===== config.mk =====
export PLATFORM = asap7
export DESIGN_NAME = radar_pulse_scheduler
export DESIGN_NICKNAME = d
export VERILOG_FILES = /design/src/rtl/radar_pulse_scheduler.sv
export SDC_FILE = /design/constraint.sdc
export NUM_CORES = 1
export LEC_CHECK = 0
export BUFFER_PORTS_ARGS = -buffer_cell BUFx2_ASAP7_75t_R
export CORE_MARGIN = 2
export CORE_UTILIZATION = 58
export CORNER = TC
export CTS_CLUSTER_SIZE = 12
export DETAILED_ROUTE_END_ITERATION = 8
export GPL_TIMING_DRIVEN = 0
export PLACE_DENSITY = 0.92
export SYNTH_ARGS = -nofsm -noshare
export SYNTH_HDL_FRONTEND = slang
export SYNTH_SLANG_ARGS = --single-unit
export TNS_END_PERCENT = 100

===== constraint.sdc =====
# times in ps, capacitances in fF
create_clock -name clk_i -period 447 [get_ports clk_i]
set_clock_uncertainty 15 [all_clocks]
set_input_delay 44.7 -clock clk_i [delete_from_list [all_inputs] [get_ports clk_i]]
set_output_delay 44.7 -clock clk_i [all_outputs]
set_load 3 [all_outputs]

===== src/rtl/radar_pulse_scheduler.sv =====
// Radar burst scheduler: launches num_pulses modulator waveforms spaced one PRI apart,
// watching the modulator's AXI4-Stream handshake for pulse end and PRI overruns.
module radar_pulse_scheduler #(
    parameter int unsigned CNT_W = 32,
    parameter int unsigned NP_W  = 16
) (
    input  logic             clk_i,
    input  logic             reset_i,
    input  logic             start_i,
    input  logic             stop_i,
    input  logic [CNT_W-1:0] pri_cycles_i,
    input  logic [NP_W-1:0]  num_pulses_i,
    input  logic             tvalid_i,
    input  logic             tready_i,
    input  logic             tlast_i,
    output logic             mod_start_o,
    output logic             dds_en_o,
    output logic             busy_o,
    output logic             done_o,
    output logic [1:0]       err_o,
    output logic [NP_W-1:0]  pulse_cnt_o
);

    localparam logic [1:0] S_IDLE     = 2'd0;
    localparam logic [1:0] S_PULSE    = 2'd1;
    localparam logic [1:0] S_PRI_WAIT = 2'd2;
    localparam logic [1:0] S_DONE     = 2'd3;

    logic [1:0]       r_state;
    logic [CNT_W-1:0] r_pri_cnt;
    logic [CNT_W-1:0] r_pri_m1;
    logic [NP_W-1:0]  r_np;
    logic [NP_W-1:0]  r_pulse_cnt;
    logic [1:0]       r_err;
    logic             r_stop;
    logic             r_mod_start;
    logic             r_dds_en;
    logic             r_busy;
    logic             r_done;

    logic [1:0]       w_next_state;
    logic             w_launch;
    logic             w_start_ok;
    logic             w_cfg_err;
    logic             w_overrun;
    logic             w_stop_hold;
    logic             w_cfg_bad;
    logic             w_expire;
    logic             w_more;
    logic             w_pend;
    logic             w_stop_any;
    logic [NP_W-1:0]  w_cnt_base;

    assign w_cfg_bad  = (num_pulses_i == '0) || (pri_cycles_i < CNT_W'(2));
    assign w_expire   = (r_pri_cnt == r_pri_m1);
    assign w_more     = (r_pulse_cnt < r_np);
    assign w_pend     = tvalid_i & tready_i & tlast_i;
    assign w_stop_any = r_stop | stop_i;
    assign w_cnt_base = w_start_ok ? '0 : r_pulse_cnt;

    // Next-state decode; a pulse end coinciding with PRI expiry launches the next pulse directly
    always_comb begin
        w_next_state = r_state;
        w_launch     = 1'b0;
        w_start_ok   = 1'b0;
        w_cfg_err    = 1'b0;
        w_overrun    = 1'b0;
        w_stop_hold  = 1'b0;
        case (r_state)
            S_IDLE: begin
                if (start_i) begin
                    if (w_cfg_bad) begin
                        w_cfg_err = 1'b1;
                    end else begin
                        w_start_ok   = 1'b1;
                        w_launch     = 1'b1;
                        w_next_state = S_PULSE;
                    end
                end
            end
            S_PULSE: begin
                if (w_pend) begin
                    if (w_stop_any) begin
                        w_next_state = S_DONE;
                    end else if (w_expire) begin
                        if (w_more) w_launch = 1'b1;
                        else        w_next_state = S_DONE;
                    end else begin
                        w_next_state = S_PRI_WAIT;
                    end
                end else if (w_expire) begin
                    w_overrun    = 1'b1;
                    w_next_state = S_DONE;
                end else begin
                    w_stop_hold = w_stop_any;
                end
            end
            S_PRI_WAIT: begin
                if (stop_i) begin
                    w_next_state = S_DONE;
                end else if (w_expire) begin
                    if (w_more) begin
                        w_launch     = 1'b1;
                        w_next_state = S_PULSE;
                    end else begin
                        w_next_state = S_DONE;
                    end
                end
            end
            S_DONE:  w_next_state = S_IDLE;
            default: w_next_state = S_IDLE;
        endcase
    end

    always_ff @(posedge clk_i) begin
        if (reset_i) r_state <= S_IDLE;
        else         r_state <= w_next_state;
    end

    // Burst datapath and registered status outputs
    always_ff @(posedge clk_i) begin
        if (reset_i) begin
            r_pri_cnt   <= '0;
            r_pri_m1    <= '0;
            r_np        <= '0;
            r_pulse_cnt <= '0;
            r_err       <= 2'b00;
            r_stop      <= 1'b0;
            r_mod_start <= 1'b0;
            r_dds_en    <= 1'b0;
            r_busy      <= 1'b0;
            r_done      <= 1'b0;
        end else begin
            if (w_start_ok) begin
                r_pri_m1 <= pri_cycles_i - CNT_W'(1);
                r_np     <= num_pulses_i;
            end
            if (w_launch)              r_pri_cnt <= '0;
            else if (r_state != S_IDLE) r_pri_cnt <= r_pri_cnt + CNT_W'(1);
            if (w_launch) r_pulse_cnt <= w_cnt_base + NP_W'(1);
            if (w_start_ok)     r_err <= 2'b00;
            else if (w_cfg_err) r_err <= r_err | 2'b01;
            else if (w_overrun) r_err <= r_err | 2'b10;
            r_stop      <= w_stop_hold;
            r_mod_start <= w_launch;
            r_dds_en    <= (w_next_state == S_PULSE) || (w_next_state == S_PRI_WAIT);
            r_busy      <= (w_next_state != S_IDLE);
            r_done      <= (w_next_state == S_DONE);
        end
    end

    assign mod_start_o = r_mod_start;
    assign dds_en_o    = r_dds_en;
    assign busy_o      = r_busy;
    assign done_o      = r_done;
    assign err_o       = r_err;
    assign pulse_cnt_o = r_pulse_cnt;

endmodule


==> results of run 1 <==
## timing repair
item,4_1_cts,5_1_grt
hold buffers,28,2
setup endpoints to repair,4,25
setup buffers,7,17
pin swaps,0,3
endpoints found under the hold margin,27,2
## layout by cell type (no fill, tap or decap), drive strengths merged, types with 27 or more instances in the layout
cell,instances
OA211,41
XOR2,49
OR3,34
NAND2,38
DFFHQN,105
BUF,171
INV,52
OR4,27
AND3,40
AO21,37
## power groups by stage
| stage | combinational (uW) | clock [uW] | sequential, uW |
|---|---|---|---|
| global route | 119 | 178 | 306 |
| global placement | 107 | 0 | 316 |
| finish | 116 | 170 | 305 |
| CTS | 113 | 169 | 305 |
| detailed placement | 108 | 0 | 317 |
| floorplan | 82.8 | 0 | 315 |
## stage by stage
step / utilization / std cells / cell area, um^2 / setup slack [ps]
detailed placement: 0.664 / 777 / 92.0 / -9.94
global route: 0.709 / 847 / 98.2 / -1.41
floorplan: - / 615 / 83.9 / 24.1
CTS: 0.697 / 828 / 96.6 / 0.820
global placement: 0.664 / 777 / 92.0 / -7.63
finish: 0.709 / 847 / 98.2 / 5.09
## registers in the layout, summed over array words and instances, names as in the netlist
register,flops
busy_o,1
dds_en_o,1
done_o,1
err_o,2
mod_start_o,1
pulse_cnt_o,16
r_np,16
r_pri_cnt,32
r_pri_m1,32
r_state,2
r_stop,1
## logic make-up after synthesis
group / share of synthesized area
AO/OA/AOI/OAI: 0.223
AND/OR/NAND/NOR: 0.228
buffers and inverters: 0.0525
XOR/XNOR: 0.130
adder cells (fa/ha/maj): 0.00156
flip-flops: 0.365
## worst max-delay path: cells and delay by family (launching register included)
kind	cells	cell delay [ps]
xor gates and xnor gates	1	37
buffers and inverters	1	25
DFF	1	61
and+or+nand+nor	7	300
## per-layer routing
metal | track usage | part of all wire | vias to the layer above
M7 | 0 | 0 | -
M2 | 0.207 | 0.35 | 3600
M3 | 0.179 | 0.47 | 588
M5 | 0.0265 | 0.033 | 2
M6 | 0 | 0 | 0
M4 | 0.0330 | 0.15 | 67
M1 | - | - | 2474
## path summary, 6_finish.rpt
check | end | slack, ps | cells after the start
min reg2reg | pulse_cnt_o[8] | 42 | 1
max | r_pri_cnt[31] | 5 | 9
max reg2reg | r_pri_cnt[31] | 5 | 9
min | r_pri_m1[15] | 3 | 4
## final cells by class
| type | count | area [um^2] | share of cell area |
|---|---|---|---|
| Multi-Input combinational cell | 433 | 48.9 | 0.498 |
| Inverter | 47 | 2.06 | 0.0209 |
| Clock buffer | 11 | 1.56 | 0.0159 |
| Timing Repair Buffer | 130 | 9.83 | 0.100 |
| Buffer | 30 | 2.35 | 0.0239 |
| Sequential cell | 105 | 30.6 | 0.312 |
| Clock inverter | 5 | 0.408 | 0.00416 |
| Tap cell | 86 | 2.51 | 0.0255 |
==> results.tsv, run 1 <==
metric	value	unit
drc_errors	0	
hp-class	input pin to flip-flop	
slew_headroom	0.775	
leakage	0.0876	uW
yosys_warnings	1	
grt_max_degree	18	
comb_power_share	0.196	
syn_nets	670	
wl_m2	711	um
synth_commonest_cells	DFFHQNx1 (105), XOR2x2 (49), INVx1 (47)	
layout-drive-gt1-share	0.440	
fp.dieW	16.0	um
fin_tns_setup	0	ps
drtPass1Iterations	4	
io_pins	77	
finalHoldViolCount	0	
p_int	426	uW
syn_area_per_cell	0.136	um^2
path_max_fanout	5	
numCtsBuffers	9	
nets	811	
antenna_cells	0	
power_frac_seq	0.516	
wire_per_inst	2.42	um
via_per_inst	7.95	
cap_viol_max_count	0	
dieArea	257	um^2
grt_pass1_vias	5877	
p_total	591	uW
numClockSinks	105	
setup_viol	0	
gp_congestion	0.609	
cp_data_required_time	498	ps
cts_tree	done	
fillers	607	
r2r_start	r_pri_cnt[19]	
ant_nets	0	
die_y	16.0	um
num_vias	6731	
htreeDepth	3	
startpoint_type	flip-flop	
start_util	0.606	
pwr-share-clk	0.288	
synth_area	83.9	um^2
finalCritPeriodShare	0.989	
powerDensity	6020	nW/um^2
max_stage_delay	66	ps
overflow	0	
power.switching	165	uW
worst_path_max_delay_cell	OR5x1	
io_buffer_count	76	
clk_latency	68	ps
synthTopCellsByArea	DFFHQNx1 (36%), XOR2x2 (9.4%), OA211x2 (5.7%)	
crit_chain	BUFx3 > OR5x1 > OR4x1 > OR3x1 > OR5x1 > OR4x1 > NOR2x1 > XNOR2x2 > AND2x2	
synth_most_common_cell	DFFHQNx1	
drt_iter0_drc	194	
synth_flop_cell	DFFHQNx1	
switching_share	0.279	
criticalPathCategory	flip-flop to flip-flop	
design.core.area	139	um^2
crit_path_start	r_pri_cnt[19]	
ys_types	35	
arrival	493	ps
clockBufferDepth	2	
postSynthCellCount	615	
ys_seq_area_frac	0.365	
syn2layout_area_growth	17.0	%
clkTransAtPathRegs	32	ps
slew_viol_final	0	
endpoint_kind	flip-flop	
rows	43	
cts_resized	0	
wl_m3	965	um
status	finished clean	
period_minus_slack	442	ps
place_hpwl	1490	um
clock-root-buffer	BUFx4	
hp-start	pri_cycles_i[15]	
fmax	2260	MHz
synth_area_leader_cell	DFFHQNx1	
wl_m4	302	um
grt_use_total	0.0916	
synthArstFlopShare	0	
hold_ws	3.20	ps
synth_top_area_share	0.365	
ys_seq_elements	105	
drt_wl_total	2050	um
grt_first_pass_wirelength	3050	um
tightest_slew	72.1	ps
ir_drop	0.00263	V
Power figures use the tool's default switching activity.
==> inputs of run 2 (changes only) <==
Settings changed: HOLD_SLACK_MARGIN set to 8.0.
==> run 2 against run 1 <==
Critical path depth shrank 1. Fmax grew 0.37%. Flip-flop and latch count is the same. Clock power is essentially flat. Die area is the same. Core utilization grew 1.9 points. Non-clock buffer count grew 36. First-iteration DRC count shrank 13%. Via count grew 1.9%. Wire length grew 2.4%. Worst setup slack gained 1.6 ps. Cell area grew 2.7%. Critical path type unchanged. Largest cell class unchanged. Largest power group unchanged.
==> results.tsv, run 2 (synthesized netlist as in run 1, its figures left out) <==
metric	value	unit	change
fp.dieW	16.0	um	unchanged
drtPass1Iterations	4		unchanged
drc_errors	0		unchanged
fin_tns_setup	0	ps	unchanged
clkTransAtPathRegs	32	ps	about the same
period_minus_slack	440	ps	was 442 ps
layout_common_cells	BUFx2 (169), DFFHQNx1 (105), XOR2x2 (49), INVx1 (47), OA211x2 (41)		was BUFx2 (133), DFFHQNx1 (105), XOR2x2 (49), INVx1 (47), OA211x2 (41)
clockBufferDepth	2		unchanged
via_per_inst	7.77		was 7.95
grt_pass1_vias	6092		was 5877
hold_ws	11.3	ps	was 3.20 ps
clock-root-buffer	BUFx4		unchanged
powerDensity	5910	nW/um^2	was 6020 nW/um^2
syn2layout_area_growth	20.2	%	was 17.0%
slew_viol_final	0		unchanged
num_vias	6857		was 6731
numCtsBuffers	9		unchanged
rsz0062_at_grt	no		
start_util	0.606		unchanged
htreeDepth	3		unchanged
io_pins	77		unchanged
io_buffer_count	76		unchanged
p_total	596	uW	was 591 uW
tightest_slew	73.9	ps	was 72.1 ps
setup_viol	0		unchanged
die_y	16.0	um	unchanged
criticalPathCategory	flip-flop to flip-flop		unchanged
finalHoldViolCount	0		unchanged
wire_per_inst	2.38	um	was 2.42 um
antenna_cells	0		unchanged
hp-class	input pin to flip-flop		unchanged
drt_iter0_drc	168		was 194
arrival	480	ps	was 493 ps
nets	847		was 811
grt_max_degree	18		unchanged
cap_viol_max_count	0		unchanged
cts_resized	0		unchanged
finalCritPeriodShare	0.985		was 0.989
overflow	0		unchanged
grt_use_total	0.0948		was 0.0916
status	finished clean		unchanged
grt_first_pass_wirelength	3180	um	was 3050 um
layout-drive-gt1-share	0.465		was 0.440
leakage	0.0901	uW	was 0.0876 uW
clk_latency	69	ps	was 68 ps
reg_top3	r_pri_cnt (32), r_pri_m1 (32)		unchanged
endpoint_kind	flip-flop		unchanged
cts_tree	done		unchanged
path_max_fanout	5		unchanged
ant_nets	0		unchanged
dieArea	257	um^2	unchanged
ir_drop	0.00263	V	about the same
slew_headroom	0.769		was 0.775
rows	43		unchanged
design.core.area	139	um^2	unchanged
gp_congestion	0.609		unchanged
drt_wl_total	2100	um	was 2050 um
final_common_cell	BUFx2		unchanged
fmax	2270	MHz	was 2260 MHz
cp_data_required_time	487	ps	was 498 ps
startpoint_type	flip-flop		unchanged
numClockSinks	105		unchanged
place_hpwl	1490	um	unchanged
==> run 2: per-layer routing <==
layer  GRT usage  vias to the layer above  wire [um]
M4        0.0327                       74        318
M3         0.191                      602       1010
M7             0                        -          0
M2         0.211                     3635        704
M6             0                        0          0
M5        0.0249                        0         68
M1             -                     2546          -
==> run 2: worst max-delay path: stages (launching register included) <==
cell      delay, ps
DFFHQNx1         61
BUFx3            25
OR5x1            55
OR4x1            42
OR3x1            45
OR5x1            65
OR4x1            53
XOR2x2           39
AND3x1           25
==> run 2: cell type report <==
class / instances / area, um^2
plain buffers: 30 / 2.35
clock buffers: 11 / 1.56
clock inverters: 5 / 0.408
fillers: 576 / 37.7
inverters: 47 / 2.06
multi-input cells: 433 / 48.9
flip-flops and latches: 105 / 30.6
well taps: 86 / 2.51
repair buffers: 166 / 12.5
==> run 2: worst paths after layout <==
path | depth (start not counted) | to | slack [ps] | start
min reg2reg | 1 | pulse_cnt_o[8] | 41 | pulse_cnt_o[8]
max reg2reg | 8 | r_pri_cnt[30] | 7 | r_pri_cnt[19]
min | 4 | r_pri_m1[24] | 11 | pri_cycles_i[24]
max | 8 | r_pri_cnt[30] | 7 | r_pri_cnt[19]
==> run 2: metrics by stage <==
step	setup WS, ps	area (um^2)	util	cells
4_1_cts	0.820	99.1	0.715	862
3_3_place_gp	-7.63	92.0	0.664	777
6_report	6.72	101	0.728	883
2_1_floorplan	24.1	83.9	-	615
3_5_place_dp	-9.94	92.0	0.664	777
5_1_grt	1.55	101	0.728	883
==> run 2: timing repair <==
item,CTS,global route
hold buffers,62,4
setup endpoints to repair,4,21
setup buffers,7,17
cloned,0,0
endpoints found under the hold margin,38,4
pin swaps,0,5
==> run 2: where the power goes <==
group	switching [uW]	total, uW	internal, uW	leakage (uW)
sequential	11.4	305	294	0.0234
combinational	57.9	121	63.0	0.0642
clock	96.5	170	73.4	0.00256
total	166	596	430	0.0901
==> inputs of run 3 (changes only) <==
Settings changed: PLACE_DENSITY 0.92 to 0.8, SLEW_MARGIN set to 0.
Clock period 447 ps to 550 ps, I/O delays scaled along.
==> run 3 against run 2 <==
Fmax down 4.5%. Clock power is 8% lower. Cell count fell by 6.8%. Critical path type unchanged. Wire length down 10%. Critical endpoint is now pulse_cnt_o[14]. Worst hold slack better by 0.97 ps. Sequential share of layout area rose by 1.4 points. Combinational power fell by 24%. Cell area down 4.3%. Total power fell by 17%. Die area did not move. Sequential power down 19%.
==> results.tsv, run 3 (synthesized netlist as in run 1, its figures left out) <==
metric	value	unit	change
status	finished clean		unchanged
wl_m4	237	um	was 318 um
rows	43		unchanged
clock-root-buffer	BUFx4		unchanged
clk_latency	70	ps	was 69 ps
cpLargestDelayFamily	simple AND/OR/NAND/NOR gates		unchanged
cts_tree	done		unchanged
cpMostUsedCell	OR4x1		
syn2layout_area_growth	15.0	%	was 20.2%
wl_m3	871	um	was 1010 um
dieArea	257	um^2	unchanged
gp_congestion	0.580		was 0.609
final_common_cell	BUFx2		unchanged
htreeDepth	3		unchanged
layout_common_cells	BUFx2 (133), DFFHQNx1 (105), XOR2x2 (49), INVx1 (47), OA211x2 (41)		was BUFx2 (169), DFFHQNx1 (105), XOR2x2 (49), INVx1 (47), OA211x2 (41)
nets	787		was 847
path_max_fanout	10		was 5
setup_ws	89.0	ps	was 6.72 ps
fp.dieW	16.0	um	unchanged
preCtsSetupSlack	89.7	ps	was -9.94 ps
arrival	503	ps	was 480 ps
reg_top3	r_pri_cnt (32), r_pri_m1 (32)		unchanged
wire_per_inst	2.28	um	was 2.38 um
start_util	0.606		unchanged
max_stage_delay	75	ps	was 65 ps
slew_viol_final	0		unchanged
drc_errors	0		unchanged
worst_path_max_delay_cell	DFFHQNx1		was OR5x1
numCtsBuffers	9		unchanged
drt_iter0_drc	229		was 168
io_buffer_count	76		unchanged
fmax	2170	MHz	was 2270 MHz
design.core.area	139	um^2	unchanged
drt_wl_total	1880	um	was 2100 um
num_vias	6328		was 6857
rsz0062_at_grt	no		unchanged
grt_pass1_vias	5830		was 6092
grt_use_total	0.0867		was 0.0948
startpoint_type	flip-flop		unchanged
p_total	496	uW	was 596 uW
layout-drive-gt1-share	0.422		was 0.465
powerDensity	5140	nW/um^2	was 5910 nW/um^2
grt_max_degree	18		unchanged
ir_drop	0.00244	V	was 0.00263 V
cap_viol_max_count	0		unchanged
clkTransAtPathRegs	31	ps	was 32 ps
place_hpwl	1440	um	was 1490 um
setup_viol	0		unchanged
drtPass1Iterations	4		unchanged
period_minus_slack	461	ps	was 440 ps
finalHoldViolCount	0		unchanged
antenna_cells	0		unchanged
crit_chain	XOR2x2 > OR4x1 > OR5x1 > OR3x1 > OR4x1 > OA31x2 > BUFx3 > OR4x1 > NAND2x1		was BUFx3 > OR5x1 > OR4x1 > OR3x1 > OR5x1 > OR4x1 > XOR2x2 > AND3x1
ant_nets	0		unchanged
overflow	0		unchanged
tightest_slew	64.2	ps	was 73.9 ps
criticalPathCategory	flip-flop to flip-flop		unchanged
hp-class	input pin to flip-flop		unchanged
cp_data_required_time	592	ps	was 487 ps
endpoint_kind	flip-flop		unchanged
die_y	16.0	um	unchanged
numClockSinks	105		unchanged
hold_ws	12.2	ps	was 11.3 ps
via_per_inst	7.69		was 7.77
grt_first_pass_wirelength	2900	um	was 3180 um
finalCritPeriodShare	0.838		was 0.985
slew_headroom	0.799		was 0.769
leakage	0.0833	uW	was 0.0901 uW
clockBufferDepth	2		unchanged
io_pins	77		unchanged
wl_m2	707	um	was 704 um
cp.buffers_inverters	1		unchanged
fin_tns_setup	0	ps	unchanged
==> run 3: cell count changes in the layout (fill, tap and decap cells not counted) <==
cell    change
INVx6       -1
INVx5       +1
BUFx2      -36
INVx3       -1
BUFx3      -24
BUFx24      +1
==> run 3: routing by layer <==
layer	vias to the layer above	global-route usage	share of wire
M7	-	0	0
M6	0	0	0
M5	0	0.0226	0.034
M2	3391	0.192	0.38
M3	446	0.169	0.46
M4	65	0.0382	0.13
M1	2426	-	-
==> run 3: final timing paths <==
kind                                        from               to  slack [ps]  depth (start not counted)
worst max-delay path                r_pri_cnt[5]  pulse_cnt_o[14]          89                          9
worst min-delay path            pri_cycles_i[15]     r_pri_m1[15]          12                          4
worst max register to register      r_pri_cnt[5]  pulse_cnt_o[14]          89                          9
worst min register to register    pulse_cnt_o[8]   pulse_cnt_o[8]          40                          1
==> run 3: worst reg2reg max path, stage delays in order, from the launching register on <==
cell and delay [ps]:
DFFHQNx1 75, XOR2x2 36, OR4x1 41, OR5x1 50, OR3x1 45, OR4x1 56
OA31x2 40, BUFx3 35, OR4x1 45, NAND2x1 12
==> run 3: final cells by class <==
cell class | instances | area [um^2]
Multi-Input combinational cell | 433 | 48.9
Inverter | 47 | 2.06
Fill cell | 688 | 42.1
Tap cell | 86 | 2.51
Clock buffer | 12 | 2.00
Buffer | 30 | 2.35
Clock inverter | 4 | 0.321
Sequential cell | 105 | 30.6
Timing Repair Buffer | 106 | 7.73
==> run 3: per-stage QoR <==
step	util	cells	area, um^2
floorplan	-	615	83.9
global placement	0.664	777	92.0
detailed placement	0.664	777	92.0
CTS	0.696	822	96.4
global route	0.696	823	96.5
finish	0.696	823	96.5
==> run 3: power breakdown <==
group	total, uW	switching (uW)	internal (uW)
logic	91.8	44.2	47.5
clock network	156	79.4	76.7
registers	248	9.27	239
==> run 3: repair_timing <==
| action | 4_1_cts | 5_1_grt |
|---|---|---|
| hold endpoints to repair | 28 | 1 |
| setup buffers | 0 | 0 |
| resized for setup | 0 | 0 |
| hold buffers | 29 | 1 |
